--- src/rtl/spi_pkg.sv ---
// Shared constants for the SPI target: FSM state encoding, default frame width and idle miso level.
package spi_pkg;

    localparam int unsigned DefaultWidth = 8;

    localparam logic [0:0] StIdle   = 1'b0;
    localparam logic [0:0] StActive = 1'b1;

    localparam logic MisoIdle = 1'b0;

endpackage

--- src/rtl/spi_sync_edge.sv ---
// Multi-flop synchronizer for an asynchronous serial-link input, with rise/fall detection
// against the previous synchronized value.
module spi_sync_edge #(
    parameter int unsigned STAGES    = 2,
    parameter logic        RESET_VAL = 1'b0
) (
    input  logic clk,
    input  logic rst,
    input  logic din,
    output logic rise,
    output logic fall
);

    // Bits [STAGES-1:0] are the synchronizer; bit STAGES holds the previous synchronized value.
    logic [STAGES:0] sync_q;

    always_ff @(posedge clk or negedge rst) begin
        if (!rst) begin
            sync_q <= {(STAGES + 1){RESET_VAL}};
        end else begin
            sync_q <= {sync_q[STAGES-1:0], din};
        end
    end

    assign rise = sync_q[STAGES-1] & ~sync_q[STAGES];
    assign fall = ~sync_q[STAGES-1] & sync_q[STAGES];

endmodule

--- src/rtl/spi_slave.sv ---
// SPI target: samples sclk/ss/mosi in the clk domain and exchanges WIDTH-bit frames MSB-first.
// The master drives data on sclk fall and samples on sclk rise.
module spi_slave
    import spi_pkg::*;
#(
    parameter int unsigned WIDTH       = DefaultWidth,
    parameter logic        SS_ACTIVE   = 1'b1,
    parameter int unsigned SYNC_STAGES = 2
) (
    input  logic             clk,
    input  logic             rst,
    input  logic             sclk,
    input  logic             ss,
    input  logic             mosi,
    output logic             miso,
    input  logic [WIDTH-1:0] tx_data,
    input  logic             tx_valid,
    output logic             tx_ready,
    output logic [WIDTH-1:0] rx_data,
    output logic             rx_valid,
    output logic             underrun,
    output logic             frame_err
);

    localparam int unsigned CntW = $clog2(WIDTH);

    logic                   sclk_rise, sclk_fall, ss_rise, ss_fall;
    logic                   ss_assert, ss_deassert, mosi_s, load;
    logic [SYNC_STAGES-1:0] mosi_sync_q;
    logic [0:0]             state_q, state_d;
    logic [CntW-1:0]        bitcnt_q, bitcnt_d;
    logic [WIDTH-1:0]       rx_shift_q, rx_shift_d, rx_data_q, rx_data_d;
    logic [WIDTH-1:0]       tx_shift_q, tx_shift_d, hold_q, hold_d;
    logic                   rx_valid_q, rx_valid_d, underrun_q, underrun_d;
    logic                   frame_err_q, frame_err_d, full_q, full_d;
    logic                   reload_q, reload_d, armed_q, armed_d;

    spi_sync_edge #(
        .STAGES    (SYNC_STAGES),
        .RESET_VAL (1'b0)
    ) u_sclk_sync (
        .clk  (clk),
        .rst  (rst),
        .din  (sclk),
        .rise (sclk_rise),
        .fall (sclk_fall)
    );

    // ss resets to the selected level, so a frame still in flight at reset release
    // yields no assert edge; the slave arms only once it sees ss go inactive.
    spi_sync_edge #(
        .STAGES    (SYNC_STAGES),
        .RESET_VAL (SS_ACTIVE)
    ) u_ss_sync (
        .clk  (clk),
        .rst  (rst),
        .din  (ss),
        .rise (ss_rise),
        .fall (ss_fall)
    );

    assign ss_assert   = SS_ACTIVE ? ss_rise : ss_fall;
    assign ss_deassert = SS_ACTIVE ? ss_fall : ss_rise;
    assign mosi_s      = mosi_sync_q[SYNC_STAGES-1];

    always_comb begin
        state_d     = state_q;
        bitcnt_d    = bitcnt_q;
        rx_shift_d  = rx_shift_q;
        rx_data_d   = rx_data_q;
        rx_valid_d  = 1'b0;
        tx_shift_d  = tx_shift_q;
        hold_d      = hold_q;
        full_d      = full_q;
        reload_d    = reload_q;
        armed_d     = armed_q | ss_deassert;
        underrun_d  = 1'b0;
        frame_err_d = 1'b0;
        load        = 1'b0;

        case (state_q)
            StIdle: begin
                if (ss_assert && armed_q) begin
                    state_d    = StActive;
                    bitcnt_d   = '0;
                    rx_shift_d = '0;
                    reload_d   = 1'b0;
                    load       = 1'b1;
                end
            end
            StActive: begin
                // ss deassert takes priority over a coincident sclk edge.
                if (ss_deassert) begin
                    frame_err_d = (bitcnt_q != '0);
                    state_d     = StIdle;
                    bitcnt_d    = '0;
                    reload_d    = 1'b0;
                end else if (sclk_rise) begin
                    rx_shift_d = {rx_shift_q[WIDTH-2:0], mosi_s};
                    if (bitcnt_q == CntW'(WIDTH - 1)) begin
                        rx_data_d  = {rx_shift_q[WIDTH-2:0], mosi_s};
                        rx_valid_d = 1'b1;
                        bitcnt_d   = '0;
                        reload_d   = 1'b1;
                    end else begin
                        bitcnt_d = bitcnt_q + CntW'(1);
                    end
                end else if (sclk_fall) begin
                    if (reload_q) begin
                        load     = 1'b1;
                        reload_d = 1'b0;
                    end else begin
                        tx_shift_d = {tx_shift_q[WIDTH-2:0], 1'b0};
                    end
                end
            end
            default: state_d = StIdle;
        endcase

        // A load sees the buffer as it was before any write accepted this cycle.
        if (load) begin
            if (full_q) begin
                tx_shift_d = hold_q;
                full_d     = 1'b0;
            end else begin
                tx_shift_d = '0;
                underrun_d = 1'b1;
            end
        end
        if (tx_valid && !full_q) begin
            hold_d = tx_data;
            full_d = 1'b1;
        end
    end

    always_ff @(posedge clk or negedge rst) begin
        if (!rst) begin
            mosi_sync_q <= '0;
            state_q     <= StIdle;
            bitcnt_q    <= '0;
            rx_shift_q  <= '0;
            rx_data_q   <= '0;
            rx_valid_q  <= 1'b0;
            tx_shift_q  <= '0;
            hold_q      <= '0;
            full_q      <= 1'b0;
            reload_q    <= 1'b0;
            armed_q     <= 1'b0;
            underrun_q  <= 1'b0;
            frame_err_q <= 1'b0;
        end else begin
            mosi_sync_q <= {mosi_sync_q[SYNC_STAGES-2:0], mosi};
            state_q     <= state_d;
            bitcnt_q    <= bitcnt_d;
            rx_shift_q  <= rx_shift_d;
            rx_data_q   <= rx_data_d;
            rx_valid_q  <= rx_valid_d;
            tx_shift_q  <= tx_shift_d;
            hold_q      <= hold_d;
            full_q      <= full_d;
            reload_q    <= reload_d;
            armed_q     <= armed_d;
            underrun_q  <= underrun_d;
            frame_err_q <= frame_err_d;
        end
    end

    assign miso      = (state_q == StActive) ? tx_shift_q[WIDTH-1] : MisoIdle;
    assign tx_ready  = ~full_q;
    assign rx_data   = rx_data_q;
    assign rx_valid  = rx_valid_q;
    assign underrun  = underrun_q;
    assign frame_err = frame_err_q;

endmodule

--- config.mk ---
export PLATFORM = asap7
export DESIGN_NAME = spi_slave
export DESIGN_NICKNAME = d
export VERILOG_FILES = /design/src/rtl/spi_pkg.sv /design/src/rtl/spi_sync_edge.sv /design/src/rtl/spi_slave.sv
export SDC_FILE = /design/constraint.sdc
export NUM_CORES = 1
export LEC_CHECK = 0
export ABC_AREA = 1
export BUFFER_PORTS_ARGS = -buffer_cell BUFx2_ASAP7_75t_R
export CORE_ASPECT_RATIO = 0.5
export CORE_MARGIN = 1
export CORE_UTILIZATION = 50
export CORNER = BC
export CTS_CLUSTER_SIZE = 24
export DETAILED_ROUTE_END_ITERATION = 8
export GPL_ROUTABILITY_DRIVEN = 0
export PLACE_DENSITY = 0.76
export SYNTH_ARGS = -nofsm -noshare
export SYNTH_HDL_FRONTEND = slang
export SYNTH_SLANG_ARGS = --single-unit
--- constraint.sdc ---
# times in ps, capacitances in fF
create_clock -name clk -period 210 [get_ports clk]
set_clock_uncertainty 5 [all_clocks]
set_input_delay 42 -clock clk [delete_from_list [all_inputs] [get_ports clk]]
set_output_delay 42 -clock clk [all_outputs]
set_load 2 [all_outputs]
======== Word-level counts from Yosys, hierarchy flattened ========
Index checks and enable logic that the tools add are counted.
word-level totals
  input port bits ......................... 14
  memories ................................ 0
  register bits after elaboration ......... 49
  memory bits (read-only) ................. 0
  bits in latches ......................... 0
  output and inout port bits .............. 13
  bits in writable memories ............... 0
cells by class
  bitwise operators ....................... 12
  divide/modulo/power cells ............... 0
  equal/unequal tests ..................... 10
  $lt $le $gt $ge ......................... 0
  $add $sub $neg .......................... 1
  reduce and logical (&&, ||, !) cells .... 12
  multiplexer cells ....................... 41
  multipliers ............................. 0
  shift-type cells ........................ 0
operator list
  cell                                                                      count
  8-bit 2-to-1 mux                                                          7
  1-bit 2-to-1 mux                                                          22
  7-bit 2-to-1 mux                                                          3
  7-bit case mux with 2 select lines                                        1
  3-bit 2-to-1 mux                                                          4
  2-bit inequality test (second input constant)                             4
  1-bit NOT                                                                 7
  1-bit case mux with 2 select lines                                        3
  3-bit case mux with 2 select lines                                        1
  3-bit AND reduction                                                       2
  2-bit nonzero test                                                        3
  5-bit AND reduction                                                       1
  1-bit AND                                                                 4
  2-bit by 1-bit inequality test with 1-bit output (second input constant)  2
  4-bit by 3-bit inequality test with 1-bit output (second input constant)  1
  4-bit inequality test (second input constant)                             1
  4-bit AND reduction                                                       1
  3-bit by 1-bit adder with 3-bit output (second input constant)            1
  3-bit == test (second input constant)                                     1
  3-bit inequality test (second input constant)                             1
  3-bit nonzero test                                                        1
  1-bit logical AND                                                         2
  2-bit AND reduction                                                       1
  1-bit zero test                                                           1
  1-bit OR                                                                  1

======== Depth between registers and ports, before layout ========
Gate-level depths: netlist of the first run.
  word-level depth ........................ 8
  depth in mapped cells ................... 8
  mapped depth without buffers ............ 8

======== By module ========
From an unflattened synthesis of the first run, not the netlist that was laid out.
unflattened totals
  cells, all modules ...................... 224
  area total of the unflattened synthesis .. 33.476 um^2
by module, submodules not included
  module         cells an instance  area each (um^2)  times used
  spi_slave      206                30.268            1
  spi_sync_edge  9                  1.604             2

======== Worst setup path after synthesis of the first run ========
No wires, ideal clock.
  path type ............................... register to register
  start point ............................. reg state_q
  end point ............................... reg tx_shift_q[5]
  data arrival time ....................... 170.5 ps
  stages on the path, launching flop included .. 8
  setup slack ............................. 19.5 ps
  path buffers ............................ 1
  cells stage by stage .................... DFFASRHQNx1 -> INVx3 -> OAI21x1 -> NOR2x1 -> NOR2x1 -> BUFx4f -> AND2x2 -> AOI21x1
on the way
  longest elaborated chain between the ends .. 4
  elaborated cells on any way between the ends .. 9
  those cells by class .................... 3 x eq/ne; 2 x mux; 1 x bitwise; 3 x reduce/logical
ends and longest elaborated chain
  item                                                                  RTL line          text
  start: declaration                                                    spi_slave.sv:30   logic [0:0] state_q, state_d;
  start signal: assignment                                              spi_slave.sv:139  state_q <= StIdle;
  start signal: assignment                                              spi_slave.sv:153  state_q <= state_d;
  1-bit NOT                                                             -
  1-bit case mux with 2 select lines                                    spi_slave.sv:81   case (state_q)
  2-bit inequality test (no source line), or another cell as far along  -
  5-bit AND reduction (no source line)                                  -
  end signal: assignment                                                spi_slave.sv:158  tx_shift_q <= tx_shift_d;
  end: declaration                                                      spi_slave.sv:33   logic [WIDTH-1:0] tx_shift_q, tx_shift_d, hold_q, hold_d;
Parallel ways exist; a longest one is shown, timed or not.
A chain may end at the register's enable or synchronous reset.

======== Final worst setup path of the first run ========
  start point ............................. reg u_ss_sync.sync_q[1]
  end point ............................... reg rx_data_q[7] (netlist: rx_data[7])
on the way
  longest elaborated chain between the ends .. 4
ends and longest elaborated chain
  item                                  RTL line             text
  start: declaration                    spi_sync_edge.sv:15  logic [STAGES:0] sync_q;
  start signal: assignment              spi_sync_edge.sv:19  sync_q <= {(STAGES + 1){RESET_VAL}};
  start signal: assignment              spi_sync_edge.sv:21  sync_q <= {sync_q[STAGES-1:0], din};
  1-bit NOT                             spi_sync_edge.sv:26  assign fall = ~sync_q[STAGES-1] & sync_q[STAGES];
  1-bit AND                             spi_sync_edge.sv:26
  1-bit NOT (no source line)            -
  4-bit AND reduction (no source line)  -
  end signal: assignment                spi_slave.sv:156     rx_data_q <= rx_data_d;
  end: declaration                      spi_slave.sv:32      logic [WIDTH-1:0] rx_shift_q, rx_shift_d, rx_data_q, rx_data_d;
No other way between the ends.

==> run metrics, run 1 <==
status complete, no violations; 1st-iter DRT viols 33; Final ANT Viol Nets 0; # setup viols final 0; ANT cells 0; Finished Layout Cells 345; synthesized area 34.1 um^2; syn_area_per_cell 0.155 um^2; Slew Limit Fails 0; Crit Path Max Fanout 18; # DRC 0; placed cell area 39.1 um^2; drt first pass iters 2; cell-internal power 600 uW; area occupied by multi-input gates 13.3 um^2; crit path time final 192 ps; crit-path leading delay family flip-flops; switching share of power 34.9%; first-pass GRT wire length 828 um; R2R Setup Slk 18 ps; sequential power share 47.9%; combinational power share 31.6%; total negative slack 0 ps; placed cell count 335; Tcrit/Tclk final 91.4%; global route total overflow 0; CP max-delay cell DFFASRHQNx1; capturing point of the worst reg2reg path rx_data[7]; maximum vdd ir drop 7.28 mV; RR Startpoint u_ss_sync.sync_q[1]; CP Capture Type register; Critical Path RT 234 ps; endpoints failing hold 0; Wirelength per Cell 1.34 um; Worst Hold Class in2reg; Sink Count 49; CTS resizes 0; f_max 5.21 GHz; RSZ-0062 raised after global routing false; worst r2r path cells 5; share of cells above drive strength 1 24.8%; GRT Overall Usage 6.08%; pin count of the biggest net entering global routing 32; Area Overhead vs Synth 17.8%; Port Buffer Count 26; Longest Clk Path Bufs 2; CTS clk-pin slew, worst paths 19 ps; FP Rows 21; critical path launch point type register; Seq cells post-synth 49; Storage cell area 18.6 um^2; total CTS buffers 5; setup ws final 18.1 ps; pre-CTS setup slack 22.0 ps; top cells by area, synth DFFASRHQNx1, NOR2x1, NAND2x1, AOI21x1, INVx1; final instance area 40.1 um^2; largest area contributor in the netlist DFFASRHQNx1; Least-Margin Pin Slew 109 ps; Initial Utilization 51.8%; Min-Delay Path Depth 2; sequential element share of the synthesized area 54.5%; Mapped Cells 220; # fillers 350; Worst Path Class, Setup reg2reg; HP Start ss; CP Data Arrival Time 216 ps; CTS tree done; Die Span X 13.7 um; vias per cell 5.77; Max Cap Viol 0; Bufs and invs on worst path 1; Ys Warns 1; Psw 321 uW; area of the core 65.8 um^2; hold endpoint u_ss_sync.sync_q[0]; critical path, cell by cell INVx8, OAI21x1, NOR2x2, NAND2x2, AO21x2; hpwl dp 351 um; I/O pins 27; Synth cell types 25; Chip Height 7.84 um; post-layout util 61.0%; vias in the first global route 1934; Clock Latency Late Sink 42 ps; Synth top area share 54.5%; relative max-transition margin 65.9%; CTS Root Cell BUFx4; H-tree Lvls 2; CP peak stage delay 60 ps; Final nets 317; PwrDens 23000 nW/um^2; total number of vias 1989; clock share of power 20.4%; Detailed Route WL 464 um; die area 107 um^2; Pleak 0.0174 uW
==> power groups by stage <==
| stage | combinational, uW | clock [uW] | sequential (uW) |
|---|---|---|---|
| finish | 292 | 188 | 442 |
| floorplan | 265 | 0 | 437 |
| global placement | 289 | 0 | 450 |
| detailed placement | 291 | 0 | 451 |
| global route | 308 | 202 | 447 |
| CTS | 294 | 191 | 443 |
==> flip-flops by register name, indices dropped and copies added (netlist names) <==
register	flops
hold_q	8
rx_data	8
tx_shift_q	8
rx_shift_q	7
bitcnt_q	3
u_sclk_sync.sync_q	3
u_ss_sync.sync_q	3
mosi_sync_q	2
armed_q	1
frame_err	1
full_q	1
reload_q	1
rx_valid	1
state_q	1
underrun	1
==> area by class of cell <==
cell class                      instances  area share, %
Clock buffer                            7           1.89
Tie cell                               49           5.34
Timing Repair Buffer                   33           6.29
Inverter                               33           4.03
Sequential cell                        49           46.3
Tap cell                               42           3.05
Multi-Input combinational cell        132           33.1
==> worst reg2reg max path, stage delays in order (launching register included) <==
cell and delay, ps:
DFFASRHQNx1 60, INVx8 9, OAI21x1 25, NOR2x2 19, NAND2x2 32, AO21x2 30
==> repair_timing <==
action                    in CTS  in global routing
setup buffers                  0                  0
hold buffers                   3                  0
hold endpoints to repair       3                  0
==> cells in the mapped netlist, drive strengths merged <==
| library cell | count |
|---|---|
| DFFASRHQN | 49 |
| NOR2 | 38 |
| INV | 33 |
| NAND2 | 21 |
| AO21 | 20 |
| AOI21 | 14 |
| AND2 | 9 |
| OAI22 | 8 |
| OR2 | 8 |
| BUF | 5 |
| OAI21 | 5 |
| AND3 | 2 |
| NAND3 | 2 |
| NOR3 | 2 |
| OA21 | 2 |
| AO22 | 1 |
| TIEHI | 1 |
==> metrics by stage <==
stage | total power [uW] | hold WS (ps)
after global routing | 957 | 1.11
after floorplan | 701 | 11.2
final | 922 | 3.10
after detailed placement | 742 | 26.5
after global placement | 739 | 26.1
after CTS | 928 | 2.51
==> worst max-delay path by stage <==
stage	end	from	cells past startpoint
finish	rx_data[7]	u_ss_sync.sync_q[1]	5
floorplan	tx_shift_q[5]	state_q	7
detailed placement	bitcnt_q[0]	u_ss_sync.sync_q[1]	6
global placement	bitcnt_q[0]	u_ss_sync.sync_q[1]	6
global route	bitcnt_q[0]	u_ss_sync.sync_q[1]	6
CTS	bitcnt_q[0]	u_ss_sync.sync_q[1]	6
==> cell families (layout without fill, tap and decap cells) <==
| kind of cell | Yosys count | after routing | share of synthesized area (%) |
|---|---|---|---|
| buf+inv | 38 | 73 | 6.38 |
| other cells | 1 | 49 | 0.128 |
| simple gates | 82 | 82 | 22.6 |
| flops | 49 | 49 | 54.5 |
| compound gates | 50 | 50 | 16.4 |
==> cell usage in the layout, fill, tap and decap left out <==
master | synthesis | final
BUFx4 | 0 | 5
AO22x1 | 1 | 1
NOR2x2 | 2 | 2
NOR2x1 | 36 | 36
AOI21x1 | 14 | 14
INVx3 | 2 | 2
OA21x2 | 2 | 2
OAI21x1 | 5 | 5
OAI22x1 | 8 | 8
AO21x1 | 12 | 12
NOR3x1 | 2 | 2
BUFx8 | 0 | 1
BUFx3 | 0 | 3
INVx2 | 1 | 1
OR2x2 | 8 | 8
NAND2x1 | 19 | 19
AND3x1 | 2 | 2
AND2x2 | 9 | 9
TIEHIx1 | 1 | 49
INVx8 | 1 | 1
BUFx2 | 2 | 30
NAND2x2 | 2 | 2
DFFASRHQNx1 | 49 | 49
AO21x2 | 8 | 8
NAND3x1 | 2 | 2
BUFx6f | 2 | 1
INVx1 | 29 | 29
==> routing by layer <==
metal	global-route usage, %	vias up	wire length [um]
M5	1.54	0	10
M3	12.0	64	230
M6	0	0	0
M2	13.7	1109	190
M7	0	-	0
M4	2.84	15	32
M1	-	801	-
(Power assumes the default switching activity.)
==> run 2, diff against run 1 <==
CAP_MARGIN = 30   (was default)
CORE_ASPECT_RATIO = default   (was 0.5)
==> run 2 against run 1 <==
Net effect: first-iteration DRC count decreased by 73%; power shrank 1.4%; utilization is 1.4 points higher; fmax down 1.5%; via count grew 2.3%; sequential power is essentially flat; critical path type unchanged; worst hold slack gained 0.35 ps; count of clock-buffer cells in the layout down 2; global-route usage barely moved.
==> run metrics, run 2 (synthesized netlist as in run 1, its figures left out) <==
hpwl dp 359 um (was 351 um); CP peak stage delay 63 ps (was 60 ps); total CTS buffers 5 (unchanged); die area 105 um^2 (was 107 um^2); GRT Overall Usage 6.12% (was 6.08%); M2 WL 201 um (was 190 um); Chip Height 10.3 um (was 7.84 um); Min-Delay Path Depth 2 (unchanged); total number of vias 2034 (was 1989); endpoints failing hold 0 (unchanged); Wirelength per Cell 1.28 um (was 1.34 um); Final nets 327 (was 317); Final ANT Viol Nets 0 (unchanged); Tcrit/Tclk final 92.8% (was 91.4%); ANT cells 0 (unchanged); Least-Margin Pin Slew 95.8 ps (was 109 ps); postcts setup bufs 0 (unchanged); Die Span X 10.3 um (was 13.7 um); CP Capture Type register (unchanged); crit path time final 195 ps (was 192 ps); hold endpoint hold_q[0] (was u_ss_sync.sync_q[0]); I/O pins 27 (unchanged); switching share of power 38.0% (was 34.9%); CTS Root Cell BUFx2 (was BUFx4); final instance area 41.5 um^2 (was 40.1 um^2); H-tree Lvls 2 (unchanged); Post-CTS Hold Buffers 6 (was 3); clock share of power 19.0% (was 20.4%); Worst Path Class, Setup reg2reg (unchanged); wire length on M3 229 um (was 230 um); RR Startpoint u_ss_sync.sync_q[1] (unchanged); global route total overflow 0 (unchanged); maximum vdd ir drop 4.51 mV (was 7.28 mV); pin count of the biggest net entering global routing 26 (was 32); CP max-delay cell DFFASRHQNx1 (unchanged); 1st-iter DRT viols 9 (was 33); # DRC 0 (unchanged); # setup viols final 0 (unchanged); first-pass GRT wire length 799 um (was 828 um); CP Depth 5 (unchanged); Bufs and invs on worst path 1 (unchanged); M4 wire length 33 um (was 32 um); Slew Limit Fails 0 (unchanged); share of cells above drive strength 1 27.4% (was 24.8%); most frequent cells in the layout DFFASRHQNx1, TIEHIx1, BUFx2 (was DFFASRHQNx1, TIEHIx1, NOR2x1); Worst Hold Class in2reg (unchanged); critical path, cell by cell INVx8, OAI21x1, NOR2x2, NAND2x2, AO21x2 (unchanged); drt first pass iters 2 (unchanged); Psw 345 uW (was 321 uW); CTS clk-pin slew, worst paths 36 ps (was 19 ps); Area Overhead vs Synth 21.7% (was 17.8%); RSZ-0062 raised after global routing false (unchanged); CTS resizes 0 (unchanged); Pleak 0.0177 uW (was 0.0174 uW); f_max 5.13 GHz (was 5.21 GHz); # fillers 368 (was 350); sequential power share 48.7% (was 47.9%); CTS tree done (unchanged); crit-path leading delay family flip-flops (unchanged); Crit Path Max Fanout 18 (unchanged); Clock Latency Late Sink 44 ps (was 42 ps); critical path launch point type register (unchanged); Critical Path RT 235 ps (was 234 ps); R2R Setup Slk 15 ps (was 18 ps); CP Data Arrival Time 220 ps (was 216 ps); vias per cell 5.44 (was 5.77); Sink Count 49 (unchanged); Initial Utilization 51.2% (was 51.8%); total negative slack 0 ps (unchanged); placed cell area 39.7 um^2 (was 39.1 um^2); Port Buffer Count 26 (unchanged); worst r2r path cells 5 (unchanged); capturing point of the worst reg2reg path rx_data[5] (was rx_data[7]); status complete, no violations (unchanged); HP Start tx_data[0] (was ss); cell-internal power 564 uW (was 600 uW); FP Rows 30 (was 21); Max Cap Viol 0 (unchanged); PwrDens 21900 nW/um^2 (was 23000 nW/um^2); Longest Clk Path Bufs 2 (unchanged); combinational power share 32.3% (was 31.6%); Detailed Route WL 480 um (was 464 um); relative max-transition margin 70.1% (was 65.9%); area of the core 66.5 um^2 (was 65.8 um^2); vias in the first global route 1867 (was 1934)
==> run 2: cell types whose count changed in the layout (fill, tap and decap cells not counted), sizes merged <==
cell,change
BUF,+8
INV,+2
CKINVDC,+1
==> run 2: area by class of cell <==
cell class	instances	area [um^2]	share of cell area (%)
Timing Repair Buffer	43	3.21	7.74
Clock inverter	3	0.525	1.27
Clock buffer	5	0.365	0.879
Tap cell	60	1.75	4.22
Inverter	33	1.62	3.90
Tie cell	49	2.14	5.17
Sequential cell	49	18.6	44.8
Multi-Input combinational cell	132	13.3	32.0
==> run 2: metal layers <==
metal	part of all wire [%]	track usage, %	vias up
M1	-	-	822
M2	42	14.6	1107
M3	48	11.3	85
M4	6.9	2.23	20
M5	3.3	2.20	0
M6	0	0	0
M7	0	0	-
==> run 2: worst max path at each step <==
stage	to	slack, ps	startpoint
floorplan	tx_shift_q[5]	19	state_q
global placement	bitcnt_q[0]	23	u_ss_sync.sync_q[1]
detailed placement	bitcnt_q[0]	21	u_ss_sync.sync_q[1]
CTS	bitcnt_q[0]	15	u_ss_sync.sync_q[1]
global route	bitcnt_q[0]	10	u_ss_sync.sync_q[1]
finish	rx_data[5]	15	u_ss_sync.sync_q[1]
==> run 2: power by group through the flow <==
stage | clock network [uW] | logic [uW] | registers, uW
floorplan | 0 | 265 | 437
global placement | 0 | 289 | 451
detailed placement | 0 | 290 | 452
CTS | 176 | 294 | 443
global route | 183 | 310 | 449
finish | 173 | 294 | 443
==> run 2: worst reg2reg max path: cells and delay by family, from the launching register on <==
kind	cells	stage delay (ps)
AOI/OAI and AO/OA	2	55
buffers and inverters	1	9
DFF	1	63
and+or+nand+nor	2	52
==> run 2: through the flow <==
stage,util (%),worst slack [ps],hold slack [ps],cells,power (uW)
after floorplan,-,19.5,11.2,268,701
after detailed placement,59.7,20.9,26.6,354,742
after CTS,61.7,14.6,0.753,368,913
after global placement,59.7,23.0,25.9,354,739
after global routing,62.4,10.1,0.343,374,942
final,62.4,15.2,3.45,374,909
==> run 3, diff against run 2 <==
CELL_PAD_IN_SITES_DETAIL_PLACEMENT = 2   (was default)
CELL_PAD_IN_SITES_GLOBAL_PLACEMENT = 2   (was default)
CORE_UTILIZATION = 41   (was 50)
PLACE_DENSITY = 0.86   (was 0.76)
==> run 3 against run 2 <==
Net effect: via count increased by 0.15%; highest routed layer unchanged; largest cell class unchanged; utilization decreased by 11 points; first-iteration DRC count increased to 5.7 times the previous value; clock power decreased by 4%; combinational power about the same; critical path depth unchanged; final cell count increased by 0.53%; fmax decreased by 3.3%; global-route usage increased by 0.17 points; count of clock-buffer cells in the layout unchanged.
==> run metrics, run 3 (synthesized netlist as in run 1, its figures left out) <==
placed cell area 39.8 um^2 (was 39.7 um^2); CP Data Arrival Time 226 ps (was 220 ps); total number of vias 2037 (was 2034); capturing point of the worst reg2reg path rx_data[0] (was rx_data[5]); Die Span X 11.1 um (was 10.3 um); f_max 4.97 GHz (was 5.13 GHz); postcts setup bufs 0 (unchanged); Sink Count 49 (unchanged); GRT Overall Usage 6.29% (was 6.12%); vias in the first global route 2100 (was 1867); area of the core 80.8 um^2 (was 66.5 um^2); Clock Latency Late Sink 42 ps (was 44 ps); max layer used M5 (unchanged); Detailed Route WL 585 um (was 480 um); Tcrit/Tclk final 95.9% (was 92.8%); PwrDens 22000 nW/um^2 (was 21900 nW/um^2); vias per cell 5.42 (was 5.44); RR Startpoint u_ss_sync.sync_q[1] (unchanged); H-tree Lvls 2 (unchanged); global route total overflow 0 (unchanged); total CTS buffers 5 (unchanged); Longest Clk Path Bufs 2 (unchanged); share of cells above drive strength 1 26.5% (was 27.4%); Worst Path Class, Setup reg2reg (unchanged); ANT cells 0 (unchanged); CTS tree done (unchanged); HP Start tx_data[5] (was tx_data[0]); CTS Root Cell BUFx2 (unchanged); # DRC 0 (unchanged); Slew Limit Fails 0 (unchanged); M2 WL 246 um (was 201 um); pre-CTS setup slack 16.6 ps (was 20.9 ps); most frequent cells in the layout DFFASRHQNx1, TIEHIx1, BUFx2 (unchanged); wire length on M3 297 um (was 229 um); Initial Utilization 42.2% (was 51.2%); Final ANT Viol Nets 0 (unchanged); critical path launch point type register (unchanged); 1st-iter DRT viols 51 (was 9); hold endpoint hold_q[5] (was hold_q[0]); first-pass GRT wire length 993 um (was 799 um); status complete, no violations (unchanged); Pleak 0.0175 uW (was 0.0177 uW); final instance area 41.1 um^2 (was 41.5 um^2); crit path time final 201 ps (was 195 ps); Crit Path Max Fanout 18 (unchanged); maximum vdd ir drop 4.55 mV (was 4.51 mV); Min-Delay Path Depth 2 (unchanged); worst r2r path cells 5 (unchanged); # setup viols final 0 (unchanged); M4 wire length 28 um (was 33 um); drt first pass iters 2 (unchanged); I/O pins 27 (unchanged); R2R Setup Slk 9 ps (was 15 ps); Area Overhead vs Synth 20.7% (was 21.7%); Worst Hold Class in2reg (unchanged); pin count of the biggest net entering global routing 32 (was 26); Final nets 323 (was 327); relative max-transition margin 72.4% (was 70.1%); RSZ-0062 raised after global routing false (unchanged); Critical Path RT 235 ps (about the same); FP Rows 33 (was 30); Chip Height 11.1 um (was 10.3 um); hpwl dp 438 um (was 359 um); Wirelength per Cell 1.56 um (was 1.28 um); Port Buffer Count 26 (unchanged); CTS clk-pin slew, worst paths 34 ps (was 36 ps); endpoints failing hold 0 (unchanged); Max Cap Viol 0 (unchanged); total negative slack 0 ps (unchanged); setup ws final 8.62 ps (was 15.2 ps); die area 124 um^2 (was 105 um^2); Least-Margin Pin Slew 88.4 ps (was 95.8 ps); CP Capture Type register (unchanged)
## run 3: changes by cell type in the layout (fill, tap and decap cells not counted)
| cell | before | now |
|---|---|---|
| BUFx2 | 43 | 40 |
| BUFx3 | 5 | 3 |
| BUFx6f | 0 | 1 |
| CKINVDCx6p67 | 1 | 0 |
| INVx3 | 2 | 3 |
| INVx4 | 2 | 1 |
| INVx5 | 0 | 1 |
## run 3: layout make-up
class	count	area, um^2
flip-flops and latches	49	18.6
fillers	562	39.7
well taps	66	1.92
inverters	33	1.62
repair buffers	39	2.96
multi-input cells	132	13.3
tie cells	49	2.14
clock inverters	3	0.262
clock buffers	5	0.365
## run 3: through the flow
step,std cells,power (uW),hold WS (ps),util (%)
2_1_floorplan,268,701,11.2,-
3_3_place_gp,359,740,26.2,49.3
3_5_place_dp,359,747,26.3,49.3
4_1_cts,373,911,0.570,50.6
5_1_grt,376,942,0.0303,50.9
6_report,376,905,3.28,50.9
## run 3: worst max path at each step
stage | from | to | depth (start not counted)
2_1_floorplan | state_q | tx_shift_q[5] | 7
3_3_place_gp | u_ss_sync.sync_q[1] | rx_data[2] | 5
3_5_place_dp | u_ss_sync.sync_q[1] | rx_data[2] | 5
4_1_cts | u_ss_sync.sync_q[1] | rx_data[5] | 5
5_1_grt | u_ss_sync.sync_q[1] | rx_data[5] | 5
6_report | u_ss_sync.sync_q[1] | rx_data[0] | 5
## run 3: report_power, final
part	internal, uW	switching, uW
Clock	43.6	122
Sequential	375	67.8
Combinational	142	155
Total	560	345
## run 3: repair_timing
item	4_1_cts	5_1_grt
hold endpoints to repair	14	3
hold buffers	6	3
resized for setup	0	0
## run 3: worst max-delay path, cell delays in order (launching register included)
cell and delay [ps]:
DFFASRHQNx1 67, INVx8 9, OAI21x1 25, NOR2x2 18, NAND2x2 33, AO21x2 25
## run 3: metal layers
layer | vias up | track usage, %
M2 | 1151 | 13.8
M1 | 814 | -
M5 | 0 | 1.59
M6 | 0 | 0
M3 | 57 | 13.0
M7 | - | 0
M4 | 15 | 2.29
